**config.mk**
```make
export PLATFORM = ihp-sg13g2
export DESIGN_NAME = load_store_unit
export DESIGN_NICKNAME = d
export VERILOG_FILES = /design/src/rtl/load_store_unit.sv
export SDC_FILE = /design/constraint.sdc
export NUM_CORES = 1
export LEC_CHECK = 0
export BUFFER_PORTS_ARGS = -buffer_cell sg13g2_buf_4
export CAP_MARGIN = 20
export CORE_UTILIZATION = 35
export CTS_BUF_LIST = sg13g2_buf_2
export CTS_CLUSTER_DIAMETER = 100
export DETAILED_ROUTE_END_ITERATION = 10
export PLACE_DENSITY = 0.59
export RECOVER_POWER = 25
export SLEW_MARGIN = 10
export SYNTH_ARGS = -nofsm -noshare
export SYNTH_HDL_FRONTEND = slang
export SYNTH_SLANG_ARGS = --single-unit
```
**constraint.sdc**
```tcl
create_clock -name clock -period 2.4 [get_ports clock]
set_input_delay 0.12 -clock clock [delete_from_list [all_inputs] [get_ports clock]]
set_output_delay 0.12 -clock clock [all_outputs]
set_load 0.01 [all_outputs]
```
**src/rtl/load_store_unit.sv**
```systemverilog
// rtl/load_store_unit.sv - sequential load/store unit with byte-lane memory handshake and load formatting
// Optional feature macro: LSU_MISALIGN_SPLIT_EN (misaligned accesses split into two beats instead of faulting)
module load_store_unit #(
  parameter int DATA_W = 32,
  parameter int ADDR_W = 32
) (
  input  logic                  clock,
  input  logic                  reset,
  input  logic                  req_valid,
  output logic                  req_ready,
  input  logic                  req_is_store,
  input  logic [1:0]            req_size,
  input  logic                  req_signed,
  input  logic [ADDR_W-1:0]     req_addr,
  input  logic [DATA_W-1:0]     req_wdata,
  output logic                  resp_valid,
  output logic [DATA_W-1:0]     resp_rdata,
  output logic                  resp_fault,
  output logic                  stall_out,
  output logic [ADDR_W-1:0]     mem_addr,
  output logic                  mem_re,
  output logic                  mem_we,
  output logic [DATA_W/8-1:0]   mem_be,
  output logic [DATA_W-1:0]     mem_wdata,
  input  logic [DATA_W-1:0]     mem_rdata,
  input  logic                  mem_ack
);

  localparam int NB = DATA_W / 8;
  localparam int OFF_W = $clog2(NB);
  localparam logic [1:0] SZ_MAX = 2'(OFF_W);

  typedef enum logic [1:0] {IDLE, ISSUE0, ISSUE1, RESP} state_t;

  state_t              state_q, state_d;
  logic                store_q, store_d;
  logic [1:0]          size_q, size_d;
  logic                signed_q, signed_d;
  logic [OFF_W-1:0]    off_q, off_d;
  logic                split_q, split_d;
  logic [NB-1:0]       be1_q, be1_d;
  logic [DATA_W-1:0]   wdata1_q, wdata1_d;
  logic [DATA_W-1:0]   rd0_q, rd0_d;
  logic                resp_valid_q, resp_valid_d;
  logic                resp_fault_q, resp_fault_d;
  logic [DATA_W-1:0]   resp_rdata_q, resp_rdata_d;
  logic                mem_re_q, mem_re_d;
  logic                mem_we_q, mem_we_d;
  logic [NB-1:0]       mem_be_q, mem_be_d;
  logic [ADDR_W-1:0]   mem_addr_q, mem_addr_d;
  logic [DATA_W-1:0]   mem_wdata_q, mem_wdata_d;

  // Request decode: lane offset, byte count, fault and split decisions.
  logic [OFF_W-1:0]    req_off;
  logic [3:0]          req_bytes;
  logic [NB-1:0]       lane_mask;
  logic [2*NB-1:0]     be_wide;
  logic [2*DATA_W-1:0] wd_wide;
  logic                req_fault;
  logic                req_split;

  // Decode the incoming request into lane enables, shifted data and fault/split flags.
  always_comb begin
    req_off   = req_addr[OFF_W-1:0];
    req_bytes = 4'd1 << req_size;
    lane_mask = NB'((16'd1 << req_bytes) - 16'd1);
    be_wide   = {{NB{1'b0}}, lane_mask} << req_off;
    wd_wide   = {{DATA_W{1'b0}}, req_wdata} << {req_off, 3'b000};
`ifdef LSU_MISALIGN_SPLIT_EN
    req_fault = (req_size > SZ_MAX);
    req_split = (int'(req_off) + int'(req_bytes)) > NB;
`else
    req_fault = (req_size > SZ_MAX) | (|(req_off & OFF_W'(req_bytes - 4'd1)));
    req_split = 1'b0;
`endif
  end

  // Load formatting: merge beats, shift the addressed bytes down, then extend.
  logic [DATA_W-1:0] ld_lo;
  logic [DATA_W-1:0] ld_shifted;
  logic [DATA_W-1:0] ld_fmt;
  logic              ld_sign;
  int                ld_nbits;

  // Build the formatted load result from the beat(s) returned by memory.
  always_comb begin
    ld_lo      = split_q ? rd0_q : mem_rdata;
    ld_shifted = DATA_W'({mem_rdata, ld_lo} >> {off_q, 3'b000});
    ld_nbits   = 8 << size_q;
    case (size_q)
      2'd0:    ld_sign = ld_shifted[7];
      2'd1:    ld_sign = ld_shifted[15];
      2'd2:    ld_sign = ld_shifted[31];
      default: ld_sign = ld_shifted[DATA_W-1];
    endcase
    ld_sign = ld_sign & signed_q;
    ld_fmt  = '0;
    for (int i = 0; i < DATA_W; i++) begin
      ld_fmt[i] = (i < ld_nbits) ? ld_shifted[i] : ld_sign;
    end
  end

  // Next-state and next registered-output logic for the access sequencer.
  always_comb begin
    state_d      = state_q;
    store_d      = store_q;
    size_d       = size_q;
    signed_d     = signed_q;
    off_d        = off_q;
    split_d      = split_q;
    be1_d        = be1_q;
    wdata1_d     = wdata1_q;
    rd0_d        = rd0_q;
    resp_valid_d = 1'b0;
    resp_fault_d = 1'b0;
    resp_rdata_d = '0;
    mem_re_d     = mem_re_q;
    mem_we_d     = mem_we_q;
    mem_be_d     = mem_be_q;
    mem_addr_d   = mem_addr_q;
    mem_wdata_d  = mem_wdata_q;
    case (state_q)
      IDLE: begin
        if (req_valid) begin
          store_d    = req_is_store;
          size_d     = req_size;
          signed_d   = req_signed;
          off_d      = req_off;
          split_d    = req_split;
          be1_d      = be_wide[2*NB-1:NB];
          wdata1_d   = wd_wide[2*DATA_W-1:DATA_W];
          mem_addr_d = {req_addr[ADDR_W-1:OFF_W], {OFF_W{1'b0}}};
          if (req_fault) begin
            state_d      = RESP;
            resp_valid_d = 1'b1;
            resp_fault_d = 1'b1;
          end else begin
            state_d     = ISSUE0;
            mem_re_d    = ~req_is_store;
            mem_we_d    = req_is_store;
            mem_be_d    = be_wide[NB-1:0];
            mem_wdata_d = wd_wide[DATA_W-1:0];
          end
        end
      end
      ISSUE0: begin
        if (mem_ack) begin
          rd0_d = mem_rdata;
          if (split_q) begin
            state_d     = ISSUE1;
            mem_addr_d  = mem_addr_q + ADDR_W'(NB);
            mem_be_d    = be1_q;
            mem_wdata_d = wdata1_q;
          end else begin
            state_d      = RESP;
            mem_re_d     = 1'b0;
            mem_we_d     = 1'b0;
            resp_valid_d = 1'b1;
            resp_rdata_d = store_q ? '0 : ld_fmt;
          end
        end
      end
      ISSUE1: begin
        if (mem_ack) begin
          state_d      = RESP;
          mem_re_d     = 1'b0;
          mem_we_d     = 1'b0;
          resp_valid_d = 1'b1;
          resp_rdata_d = store_q ? '0 : ld_fmt;
        end
      end
      default: begin
        state_d = IDLE;
      end
    endcase
  end

  // State and registered outputs; reset abandons any outstanding access.
  always_ff @(posedge clock) begin
    if (!reset) begin
      state_q      <= IDLE;
      store_q      <= 1'b0;
      size_q       <= '0;
      signed_q     <= 1'b0;
      off_q        <= '0;
      split_q      <= 1'b0;
      be1_q        <= '0;
      wdata1_q     <= '0;
      rd0_q        <= '0;
      resp_valid_q <= 1'b0;
      resp_fault_q <= 1'b0;
      resp_rdata_q <= '0;
      mem_re_q     <= 1'b0;
      mem_we_q     <= 1'b0;
      mem_be_q     <= '0;
      mem_addr_q   <= '0;
      mem_wdata_q  <= '0;
    end else begin
      state_q      <= state_d;
      store_q      <= store_d;
      size_q       <= size_d;
      signed_q     <= signed_d;
      off_q        <= off_d;
      split_q      <= split_d;
      be1_q        <= be1_d;
      wdata1_q     <= wdata1_d;
      rd0_q        <= rd0_d;
      resp_valid_q <= resp_valid_d;
      resp_fault_q <= resp_fault_d;
      resp_rdata_q <= resp_rdata_d;
      mem_re_q     <= mem_re_d;
      mem_we_q     <= mem_we_d;
      mem_be_q     <= mem_be_d;
      mem_addr_q   <= mem_addr_d;
      mem_wdata_q  <= mem_wdata_d;
    end
  end

  assign req_ready  = (state_q == IDLE);
  assign stall_out  = ((state_q == IDLE) && req_valid) || (state_q == ISSUE0) || (state_q == ISSUE1);
  assign resp_valid = resp_valid_q;
  assign resp_fault = resp_fault_q;
  assign resp_rdata = resp_rdata_q;
  assign mem_re     = mem_re_q;
  assign mem_we     = mem_we_q;
  assign mem_be     = mem_be_q;
  assign mem_addr   = mem_addr_q;
  assign mem_wdata  = mem_wdata_q;

endmodule

```
---- Word level (Yosys, flattened, before mapping) ----
Cells that the tools add are included.
word-level totals
  flip-flop bits (word level) ............. 112
  output and inout bits ................... 106
cells by class
  add/subtract/negate cells ............... 2
  order comparisons ....................... 33
  shift operators ......................... 6
  eq/ne operators ......................... 7
  bitwise gates (word level) .............. 8
  multiplexer cells ....................... 56
  reductions and logical operators ........ 16
operator list
  cell                                                 number
  < comparator 6 x 32 -> 1 bit (first input constant)  16
  < comparator 5 x 32 -> 1 bit (first input constant)  8
  two-way mux 32 bit                                   5
  < comparator 4 x 32 -> 1 bit (first input constant)  4
  < comparator 3 x 32 -> 1 bit (first input constant)  2
  >> shifter 64 x 5 -> 32 bit                          1
  two-way mux 1 bit                                    40
  < comparator 1 x 32 -> 1 bit (first input constant)  1
  < comparator 2 x 32 -> 1 bit (first input constant)  1
  << shifter 32 x 5 -> 32 bit                          1
  << shifter 4 x 2 -> 32 bit (first input constant)    1
  two-way mux 4 bit                                    3
  AND reduction 5 bit                                  2
  != test 2 bit (second input constant)                4
  case mux 1 bit (2 select lines)                      4
  two-way mux 2 bit                                    3
  inverter 1 bit                                       5
  == test 2 x 1 -> 1 bit (second input constant)       2
  zero test 2 bit                                      2
  case mux 2 bit (2 select lines)                      1
  AND reduction 2 bit                                  2
  AND reduction 4 bit                                  1
  OR reduction 2 bit                                   2
  OR reduction 4 bit                                   1
  15 further kinds                                     16

---- Logic depth before layout (Yosys ltp) ----
Gate-level depths: netlist (run 1).
  word-level depth ........................ 8
  depth in mapped cells ................... 9
  gate-level depth less buffers ........... 5

---- Least setup slack after synthesis (run 1) ----
OpenSTA, ideal clock, no wires.
  path type ............................... register -> register
  from .................................... register state_q[1]
  to ...................................... register mem_wdata_q[1], in the netlist mem_wdata[1]
  path buffers ............................ 4
  setup slack ............................. 1.335 ns
  arrival time ............................ 0.939 ns
  stages on the path, launching flop included .. 10
  period minus slack after synthesis ...... 1.065 ns
  library setup time ...................... 0.126 ns
  cells stage by stage .................... dfrbpq_1 > buf_8 > or2_1 > buf_4 > inv_8 > and4_1 > buf_8 > buf_8 > nand3_1 > a21oi_1
on the way
  longest elaborated chain between the ends .. 3
  elaborated cells between the ends (all ways) .. 8
ends and longest elaborated chain
  what                                                                  RTL line  source
  start: declaration                                                    35        state_t state_q, state_d;
  start signal: assignment                                              199       state_q <= state_d;
  zero test 2 bit *                                                     -
  via req_ready                                                         10        output logic req_ready,
  != test 2 bit (no line) / nonzero test 2 bit (equally long branches)  -
  AND reduction 5 bit (no line) *                                       -
  end signal: assignment                                                215       mem_wdata_q <= mem_wdata_d;
  end: declaration                                                      51        logic [DATA_W-1:0] mem_wdata_q, mem_wdata_d;
Mark *: on every way through the listed nets, which the timed path passes. The rest lies on a longest branch.
A chain may end at the register's enable or synchronous reset.

---- Final worst setup path (run 1) ----
  from .................................... register state_q[1]
  to ...................................... register mem_wdata_q[1], in the netlist mem_wdata[1]
on the way
  longest elaborated chain between the ends .. 3
  elaborated cells between the ends (all ways) .. 8
ends and longest elaborated chain
  what                                                              RTL line  source
  == test 2 x 1 -> 1 bit / zero test 2 bit (equally long branches)  122       case (state_q)
  != test 2 bit (no line) (tied with other cells)                   -
  AND reduction 5 bit (no line) *                                   -
Mark *: on every way between the ends. The rest lies on a longest branch, timed or not.

==> impl_summary.md, run 1 <==
Run status
The run finished, with violations left. The checks that failed: max-fanout violations.

Cells and area
The final cell utilization of the core is 0.498. In the final layout, the share of cells above drive strength 1 is 0.175. The final cell count without fillers is between 900 and 1000. After filler insertion, the fill cell instance count of the layout stands at ~1800. In the final design database the tool counted about 1100 nets. Relative to the synthesized area, the layout overhead comes to 40.0%.

The antenna diode count is 0.

Drt
After detailed routing, the wire length on Metal2 is between 10000 and 15000 um. Summed over all nets, wire length on Metal3 after detailed routing comes to between 10000 and 15000 um. The remaining routing DRC violations is 0. The average routed wire per standard cell is roughly 27 um. The detail route stage leaves a number of antenna-violating nets equal to 0. After the first detailed-routing iteration, the DRC count stood at approximately 230.

In the routed layout, each cell is associated on average with a via count of roughly 5.2. The Metal4 wirelength from detailed routing is between 300 and 400 um. The final routed wirelength across all metal layers is 26300 um. The first detailed-routing pass ran for 4 iterations.

The total vias in the final route is roughly 5100. The uppermost signal routing layer after detailed routing is Metal5.

Setup path
The endpoint kind of the worst setup timing path is a flip-flop. The top fanout value on the critical path is 8. The critical path startpoint category is a flip-flop. The number of cells on the worst reg-to-reg path is 8. For the worst setup path, the data required time is between 2000 and 3000 ps. The worst path arrival time is 1840 ps.

The type of the worst setup path is reg2reg.

Yosys
Sorting the synthesized cells by how often they occur yields 137 x nand2_1, 110 x dfrbpq_1, 91 x a21oi_1. The most instantiated flip-flop cell in the synthesis netlist is dfrbpq_1. After synthesis, the cell types taking the most area are dfrbpq_1 50%, mux2_1 9.4%, nand2_1 9.2%. The biggest area contributor in the post-synthesis netlist is dfrbpq_1.

After synthesis the cells add up to around 11000 sq um. A synthesized cell averages approximately 18 sq um. The netlist uses 30 different library cells.

In the synthesized netlist, the number of instances is ~600. The sequential share of the synthesized area is 0.498. The total of warnings raised by yosys is 1. Of the post-synthesis cell area, the dominant cell type holds 0.498. Counting flops and latches in the post-synthesis netlist gives 110. The most common cell in the netlist is nand2_1.

CTS
Buffers added to address setup during post-CTS repair amount to 0. The clock transition at the registers of the reported paths is roughly 100 ps. In this run the number of H-tree levels came out at 4.

The later pin in the worst-skew pair is clocked with a latency of approximately 380 ps. The tree built by TritonCTS fans out to 110 sinks. Buffers inserted to repair hold after CTS numbered 44.

TritonCTS built the clock tree. Clock tree synthesis inserted a total of 17 buffers. In this run the clock root is driven by a buf_2. The longest clock path from root to sink contains 2 buffers. The quantity of gates resized following cts is 0.

Placed design
The routability-driven placement congestion ratio is between 0.5 and 0.6. The wire-length estimate of the detail-placed layout is ~22000 um. The number of placed instances, taps included is 920. The number of I/O port buffers is about 210.

Power and ir drop
The share of power burned in registers is 0.680. Across the VDD grid, the largest voltage drop is roughly 0.0053 V. The cell-internal power is 3070 uW. Of the total power, the share spent switching nets is 0.194. Power spread over the standard cell area amounts to around 250 nW/um^2. The share of total power dissipated in the clock network is 0.141. The share of power burned in combinational logic is 0.179. The switching power total is about 740 uW. The leakage power of the design is ~1.0 uW.

Floorplan
The area inside the core boundary is around 30000 sq um. The die is around 210 um wide. The die covers approximately 44000 sq um. For this floorplan the total number of well-tap instances is 0. The number of placement rows is between 40 and 50. Pin placement for this block handled 210 I/O pins. The floorplan die height is approximately 210 um. The initial standard-cell utilization of the core is 0.356.

Timing
The portion of the clock cycle consumed by the worst path in the final layout is 0.666. The final critical path time including I/O delays and setup is roughly 1600 ps. The final number of max-transition violations is 0.

For this run, the top clock speed supported by timing is 626 MHz. The transition time of the tightest slew-check pin is around 520 ps. Setup violations remaining at the end of the flow were counted as 0. The number of max-fanout violations in the final report is 1. The sum of negative setup slack is 0 ps. The relative slew slack is 0.792. The setup skew after layout is 18.9 ps. Setup repair after global routing left no endpoint under its margin. The final number of hold-violating endpoints is 0.

Global route
The first global-routing pass estimated about 40000 um of wire. The initial antenna violation count came to 0. The aggregate global-route resource usage is 0.0797.

The via count of the first global-routing pass came to between 5000 and 6000. Entering global routing, the biggest net connects 17 pins. For this run the aggregate overflow at the end of global routing stands at 0.

Worst hold path
The number of cells on the worst hold path is 4. The path class of the tightest hold or removal check is in2reg.

Job
The number of maximum-capacitance violations is 0.
-- logic make-up after synthesis --
kind of cell | Yosys count | synth area share
AND/OR/NAND/NOR | 207 | 0.154
AO/OA/AOI/OAI | 129 | 0.110
flip-flops | 110 | 0.498
multiplexers | 78 | 0.171
buffers and inverters | 71 | 0.0628
XOR/XNOR | 2 | 0.00268
other | 2 | 0.00134
-- worst paths after layout --
check,startpoint,to,slack (ps)
worst min register to register,mem_addr[19],mem_addr[19],310
worst max register to register,state_q[1],mem_wdata[1],800
worst min-delay path,req_addr[1],mem_wdata[0],60
worst max-delay path,state_q[1],mem_wdata[1],800
-- cell type report --
cell class / count / area, sq um / share of cell area
flip-flops and latches: 110 / 5390 / 0.355
clock inverters: 2 / 10.9 / 0.000718
multi-input cells: 416 / 4750 / 0.313
repair buffers: 315 / 3960 / 0.261
clock buffers: 17 / 154 / 0.0102
tie cells: 112 / 813 / 0.0536
inverters: 14 / 88.9 / 0.00586
-- sequential cells by signal (all words and copies together), names as in the netlist --
signal / count
resp_valid: 1
resp_fault: 1
mem_re: 1
mem_wdata: 32
state_q: 2
mem_we: 1
mem_be: 4
signed_q: 1
off_q: 2
mem_addr: 30
resp_rdata: 32
store_q: 1
size_q: 2
-- critical path: stages, from the launching register on --
cell	delay [ps]
dfrbpq_1	250
or2_1	220
inv_8	40
buf_1	130
and4_1	260
buf_1	160
buf_1	190
nand3_1	120
a21oi_1	80
-- power groups by stage --
stage / clock network, uW / logic (uW) / registers [uW]
after floorplan: 0 / 373 / 2660
after global placement: 0 / 649 / 2650
after detailed placement: 0 / 648 / 2660
after CTS: 567 / 697 / 2590
after global routing: 629 / 747 / 2590
final: 538 / 683 / 2590
-- cells in the final DEF (no fill, tap or decap), types with 3 or more instances in the layout --
cell type      instances
nand3_1               13
inv_1                 15
dlygate4sd3_1         47
tiehi                110
or2_1                  3
dlygate4sd2_1         18
mux4_1                22
buf_4                154
nor2b_1               16
o21ai_1               29
nand4_1                3
nand2_1              137
nand2b_1               4
a22oi_1                6
mux2_1                56
buf_2                 17
a21oi_1               91
dfrbpq_1             110
nand3b_1               9
and2_1                10
nor2_1                 8
buf_1                 96
-- metrics by stage --
| stage | hold WS, ps | total power [uW] | instance area, sq um | worst slack (ps) |
|---|---|---|---|---|
| finish | 55.2 | 3810 | 15200 | 802 |
| global route | 0.867 | 3970 | 15200 | 657 |
| CTS | 24.9 | 3850 | 15400 | 792 |
| detailed placement | 294 | 3300 | 14500 | 843 |
| global placement | 287 | 3300 | 14500 | 875 |
| floorplan | 226 | 3030 | 11600 | 1340 |
-- layer usage --
metal | vias up | GRT usage
Metal1 | 2822 | -
Metal2 | 2275 | 0.200
Metal3 | 47 | 0.127
Metal4 | 4 | 0
Metal5 | - | 0
Power figures use the tool's default switching activity.
==> run 2: changes to the inputs <==
--- a/config.mk
+++ b/config.mk
@@ -11,7 +11,7 @@
 export CTS_BUF_LIST = sg13g2_buf_2
 export CTS_CLUSTER_DIAMETER = 100
 export DETAILED_ROUTE_END_ITERATION = 10
-export PLACE_DENSITY = 0.59
+export PLACE_DENSITY = 0.61
 export RECOVER_POWER = 25
 export SLEW_MARGIN = 10
 export SYNTH_ARGS = -nofsm -noshare
==> constraint.sdc (replaced) <==
create_clock -name clock -period 1.42 [get_ports clock]
set_input_delay 0.071 -clock clock [delete_from_list [all_inputs] [get_ports clock]]
set_output_delay 0.071 -clock clock [all_outputs]
set_load 0.01 [all_outputs]
==> run 2 against run 1 <==
  * Clock-buffer cell count is the same
  * The run still ends with max-fanout violations unresolved
  * First-iteration DRC count shrank 5.7%
  * Global-route usage grew 0.31 points
  * Core utilization grew 2.4 points
  * Combinational power grew 83%
  * Die area is the same
  * Largest cell class unchanged
  * Setup slack lost 690 ps
  * Register-to-register slack lost 690 ps
  * Via count grew 4.9%
  * Worst hold slack gained 12 ps
  * Design area grew 4.9%
  * Final cell count grew 4.5%
  * Largest power group unchanged
==> impl_summary.md, run 2 (synthesis gave the netlist of run 1 again) <==
Floorplan
The area of the die is around 44000 sq um. The floorplan step defined a core boundary enclosing just over 30000 sq um. The initial standard-cell utilization of the core is 0.356. After floorplanning, the core was divided into 46 placement rows.

During tapcell insertion the tool placed 0 well taps. The floorplan die height is around 210 um. The horizontal die dimension is 211 um. During I/O placement, the number of pins put on the boundary was 210.

Setup path
The type of the worst setup path is reg2reg. STA classifies the critical path startpoint as a flip-flop. Walking the worst path, the cells encountered are or2_1 > inv_8 > and4_1 > buf_1 > nand3b_1 > a21oi_1.

The slowest stage cell on the critical path is and4_1. The launch instance of the worst register-to-register path is state_q[1]. Data on the critical path is required at its endpoint by 1660 ps. In this run the worst path has a maximum fanout of 7. The worst path arrival time is 1550 ps. The stage delay of the slowest cell on the critical path is around 300 ps. The endpoint kind of the worst setup timing path is a flip-flop. The start point of the critical path is state_q[1].

Global route
The initial antenna violation count is 0. Across every metal layer, demand over resource in global routing totals 0.0827. The first global-routing pass estimated between 40000 and 50000 um of wire. The total overflow left after global routing is 0. The via count of the first global-routing pass is roughly 5900.

The maximum number of pins on one net before global-route repair is 17.

Cells and area
The layout net count is between 1000 and 1500. The number of filler instances in the final layout is approximately 1700. In the final layout, the share of cells above drive strength 1 is 0.184.

The final cell utilization of the core is 0.522. In the layout the commonest cells are 157 x buf_4, 137 x nand2_1, 110 x dfrbpq_1, 110 x tiehi, 91 x a21oi_1. The post-synthesis to final-layout area growth is 46.9%. The repair_antennas step left the layout with diodes totalling 0. The leading cell type in the layout, fill and taps excluded is buf_4.

Power and ir drop
The share of power burned in combinational logic is 0.191. The share of power burned in registers is 0.669. The largest voltage drop on the vdd net is approximately 0.0055 V. Of the total power, the clock network draws 0.140. The total power divided by cell area is between 400 and 500 nW/um^2. The leakage power of the design is approximately 1.0 uW. Of the total power, the share spent switching nets is 0.196. The switching power total is about 1300 uW. Internal power comes to around 5300 uW. Summing internal, switching and leakage power gives 6540 uW.

CTS
The clock latency at the later pin of the worst-skew pair is 370 ps. TritonCTS built the clock tree. The H-tree generated during clock tree synthesis spans 4 levels. After clock tree synthesis, the clock-pin slew on the worst setup and hold paths is 90 ps. In this run the clock root is driven by a buf_2. The number of sinks handled by clock tree synthesis is 110. The clock passes through at most 2 buffers.

Counting the buffers created by CTS gives 17.

Run status
The checks that failed: max-fanout violations. The flow ran to the end, but the final reports show violations.

Worst hold path
The min-delay analysis places its worst path in the category in2reg. The startpoint of the tightest hold check path is req_wdata[21].

Drt
Wires add up to ~28000 um. The average routed wire per standard cell is approximately 27 um. The first detailed-routing pass ran for 4 iterations. In the routed layout, each cell is associated on average with a via count of ~5.2.

The first-iteration detailed-routing DRC count is ~220. The total vias in the final route is 5400. Once detail routing completed, the nets flagged for antenna violations numbered 0. In the routed design, unresolved DRC markers number 0.

Placed design
The wire-length estimate of the detail-placed layout is 21500 um. The number of I/O port buffers is just over 200. Routability-driven placement finished with a final weighted congestion of about 0.56.

Before CTS, the worst setup slack after placement is 146 ps.

Timing
The portion of the clock cycle consumed by the worst path in the final layout is 0.919. For the pin with the worst max-slew slack, the measured transition is 333 ps. The relative slew slack is 0.867. The number of max-fanout violations in the final report is 1. Setup slack closes at between 100 and 150 ps. The clock arrives with 19.2 ps of skew. The sum of negative setup slack is 0 ps. The setup-violating endpoint count in the final report is 0. The final critical path time including I/O delays and setup is around 1300 ps. The final number of hold-violating endpoints was 0. Static timing analysis puts the maximum clock frequency at 766 MHz. The final number of max-transition violations is 0.

Job
The number of maximum-capacitance violations is 0.
run 2: cell count changes in the layout (fill, tap and decap cells not counted), sizes merged:
cell	change
buf	+3
dlygate4sd2	+5
dlygate4sd3	+36
run 2: area by class of cell:
class                   instances  area, sq um  area share
flip-flops and latches        110         5390       0.339
multi-input cells             416         4750       0.298
repair buffers                359         4700       0.296
tie cells                     112          813      0.0511
clock buffers                  17          154     0.00970
inverters                      14         88.9     0.00559
clock inverters                 2         10.9    0.000684
run 2: per-stage QoR:
step	hold WS, ps	instances	instance area, sq um
detailed placement	246	928	14600
global route	5.68	1030	15900
floorplan	177	709	11600
CTS	2.03	1011	15800
global placement	241	928	14600
finish	66.8	1030	15900
run 2: timing repair:
action,4_1_cts,5_1_grt
setup buffers,0,0
setup endpoints to repair,0,1
gates resized for setup,0,1
hold buffers,64,19
endpoints found under the hold margin,70,13
run 2: final timing paths:
check,endpoint,slack [ps],cells after the start
setup reg to reg,mem_wdata[8],120,6
hold reg to reg,mem_addr[8],310,2
setup / recovery,mem_wdata[8],120,6
hold / removal,mem_wdata[21],70,5
run 2: layer usage:
metal	routed length (um)	share of wire	vias up	global-route usage
Metal1	-	-	2903	-
Metal3	12200	0.44	44	0.134
Metal2	15200	0.55	2453	0.205
Metal4	349	0.013	0	0
Metal5	0	0	-	0
run 2: power groups by stage:
stage	Clock (uW)	Sequential (uW)	Combinational [uW]
after global placement	0	4490	1120
after floorplan	0	4490	631
after detailed placement	0	4490	1130
after CTS	976	4380	1240
after global routing	1070	4380	1360
final	913	4380	1250
run 2: worst max-delay path, delay by kind of cell (launching register included):
kind	cells	cell delay, ps
AOI/OAI and AO/OA	1	100
DFF	1	250
and+or+nand+nor	3	630
buffers and inverters	2	210
==> run 3: changes to the inputs <==
--- a/config.mk
+++ b/config.mk
@@ -11,8 +11,9 @@
 export CTS_BUF_LIST = sg13g2_buf_2
 export CTS_CLUSTER_DIAMETER = 100
 export DETAILED_ROUTE_END_ITERATION = 10
-export PLACE_DENSITY = 0.61
+export PLACE_DENSITY = 0.68
 export RECOVER_POWER = 25
+export REMOVE_ABC_BUFFERS = 1
 export SLEW_MARGIN = 10
 export SYNTH_ARGS = -nofsm -noshare
 export SYNTH_HDL_FRONTEND = slang
==> run 3 against run 2 <==
  * The run still ends with max-fanout violations unresolved
  * Register-to-register slack got worse by 20 ps
  * Combinational power about the same
  * Critical path depth decreased by 2
  * Clock skew decreased by 8.4 ps
  * Routed wire length decreased by 3.5%
  * Clock power decreased by 2%
  * Via count increased by 1.2%
  * Worst hold slack got worse by 2.4 ps
  * Maximum frequency decreased by 1.2%
  * Total power decreased by 0.19%
  * Sequential cell count unchanged
  * Sequential power about the same
  * Critical endpoint is now resp_rdata[3]
==> impl_summary.md, run 3 (synthesis gave the netlist of run 1 again) <==
Drt
The average routed wire per standard cell is about 26 um. For this block, wires on Metal2 add up to 15400 um. The number of detailed-routing iterations run before antenna repair is 4. The final routed wirelength across all metal layers is about 27000 um. For this block, the initial DRC count from the detailed router was 230. The remaining routing DRC violations is 0. The count of antenna-violating nets left after detailed routing is 0. The total vias in the final route is ~5500.

Using the TritonRoute via totals, the vias-per-cell ratio works out to roughly 5.3. The Metal4 wirelength from detailed routing is 322 um. The routed length on Metal3 is 11100 um.

CTS
TritonCTS built the clock tree. Counting along the longest clock path gives a buffer depth of 2. The cell at the root of the clock tree is buf_2. The clock net in this run drives a total of 110 sinks. Clock tree synthesis inserted a total of 17 buffers. Clock-pin slew was measured on the worst setup and hold paths at 80 ps. The total setup buffers inserted after CTS is 0. The number of buffers added to fix hold violations after cts is 59.

Gates resized during post-CTS repair numbered 0. The H-tree level count is 4. The clock latency at the later pin of the worst-skew pair is 370 ps.

Floorplan
The die covers 44500 sq um. During I/O placement, the number of pins put on the boundary was 210. The horizontal die dimension is about 210 um.

The die is 211 um tall. The initial standard-cell utilization of the core is 0.356. Tap insertion was completed with 0 tapcells. In this run the standard cell core region covers a little over 30000 sq um. After floorplanning, the core was divided into between 40 and 50 placement rows.

Power and ir drop
For this design the static power due to leakage is between 1 and 1.5 uW. The switching power total is 1260 uW. The worst-case IR drop observed on VDD is about 0.0048 V. Dividing total power by cell area gives a power density of between 400 and 500 nW/um^2. The switching power share of the total is 0.192. Of the total power, registers draw 0.671. The share of total power dissipated in combinational logic is 0.192. The internal power of the cells totals 5270 uW. The portion of total power attributed to the clock network is 0.137. The design draws roughly 6500 uW.

Global route
The aggregate global-route resource usage is 0.0785. The residual overflow from global routing is 0. The first-pass GRT wire length is ~39000 um. The initial antenna violation count is 0. The via count of the first global-routing pass is about 5600. Entering global routing, the biggest net connects 17 pins.

Cells and area
Leaving out fill and tap cells, the most frequent cell in the layout is buf_4. The antenna diode count is 0. The final cell utilization of the core is 0.525. The layout net count is 1139.

In the final layout, the share of cells above drive strength 1 is 0.179. The post-synthesis to final-layout area growth is 47.6%. The library cells used most frequently in the layout, excluding fill and tap cells, are 156 x buf_4, 137 x nand2_1, 110 x dfrbpq_1, 110 x tiehi, 91 x a21oi_1.

Worst hold path
The class of the worst hold path is in2reg.

Setup path
The worst setup path is captured at a flip-flop. STA puts the critical path data arrival time at 1580 ps. The type of the worst setup path is reg2reg. The critical path startpoint category is a flip-flop. The top fanout value on the critical path is 8.

At the worst endpoint, the required time is between 1500 and 2000 ps.

Timing
Setup repair after global routing left no endpoint under its margin. The final number of max-transition violations is 0. Derived from the worst setup path, the maximum achievable clock frequency is 758 MHz. The final critical path time including I/O delays and setup is approximately 1300 ps. Setup violations remaining at the end of the flow were counted as 0.

At the pin with the least slew margin, the transition time is about 260 ps. Across the routed clock network, the largest skew measured is around 11 ps. The relative slew slack is 0.897. The number of max-fanout violations in the final report is 1.

The portion of the clock cycle consumed by the worst path in the final layout is 0.930. The final number of hold-violating endpoints is 0.

Placed design
Summed over all nets, the half-perimeter wirelength after detailed placement is roughly 21000 um. The number of I/O port buffers is just over 200. Routability-driven placement finished with a final weighted congestion of about 0.54.

Run status
The flow ran to the end, but the final reports show violations. The checks that failed: max-fanout violations.

Job
The tool flagged a number of max-cap violations equal to 0.
-- run 3: cell count changes in the layout (fill, tap and decap cells not counted), sizes merged --
cell,before,now
buf,270,271
dlygate4sd2,23,28
dlygate4sd3,83,82
-- run 3: worst paths after layout --
| check | from | end | slack, ps | cells after the start |
|---|---|---|---|---|
| worst min-delay path | req_size[0] | size_q[0] | 60 | 4 |
| worst max register to register | off_q[1] | resp_rdata[3] | 100 | 4 |
| worst min register to register | mem_addr[15] | mem_addr[15] | 310 | 2 |
| worst max-delay path | off_q[1] | resp_rdata[3] | 100 | 4 |
-- run 3: final cells by class --
| cell class | count | area, sq um |
|---|---|---|
| timing repair buffer | 364 | 4780 |
| clock buffer | 17 | 154 |
| clock inverter | 2 | 10.9 |
| tie | 112 | 813 |
| multi-input combinational | 416 | 4750 |
| fill | 1707 | 14500 |
| inverter | 14 | 88.9 |
| sequential | 110 | 5390 |
-- run 3: power by group through the flow --
stage	Clock, uW	Sequential, uW	Combinational, uW
after global routing	1060	4370	1360
after CTS	948	4380	1230
after floorplan	0	4530	514
after detailed placement	0	4490	1120
final	897	4380	1250
after global placement	0	4480	1120
-- run 3: metrics by stage --
step           std cells  instance area, sq um  hold WS (ps)  worst slack [ps]  TNS (ps)
2_1_floorplan        652                 11000           177              -524    -24330
3_3_place_gp         934                 14700           238               187         0
3_5_place_dp         934                 14700           241               146         0
4_1_cts             1012                 15800         0.533               117         0
5_1_grt             1035                 16000         0.456              11.0         0
6_report            1035                 16000          64.4               100         0
-- run 3: metal layers --
metal	global-route usage	vias up	part of all wire
Metal5	0	-	0
Metal4	0.000796	0	0.012
Metal3	0.118	54	0.41
Metal2	0.205	2496	0.58
Metal1	-	2917	-
-- run 3: worst max-delay path: stages (launching register included) --
cell and delay (ps):
dfrbpq_1 270, buf_1 230, mux4_1 270, dlygate4sd3_1 380, nor2b_1 70
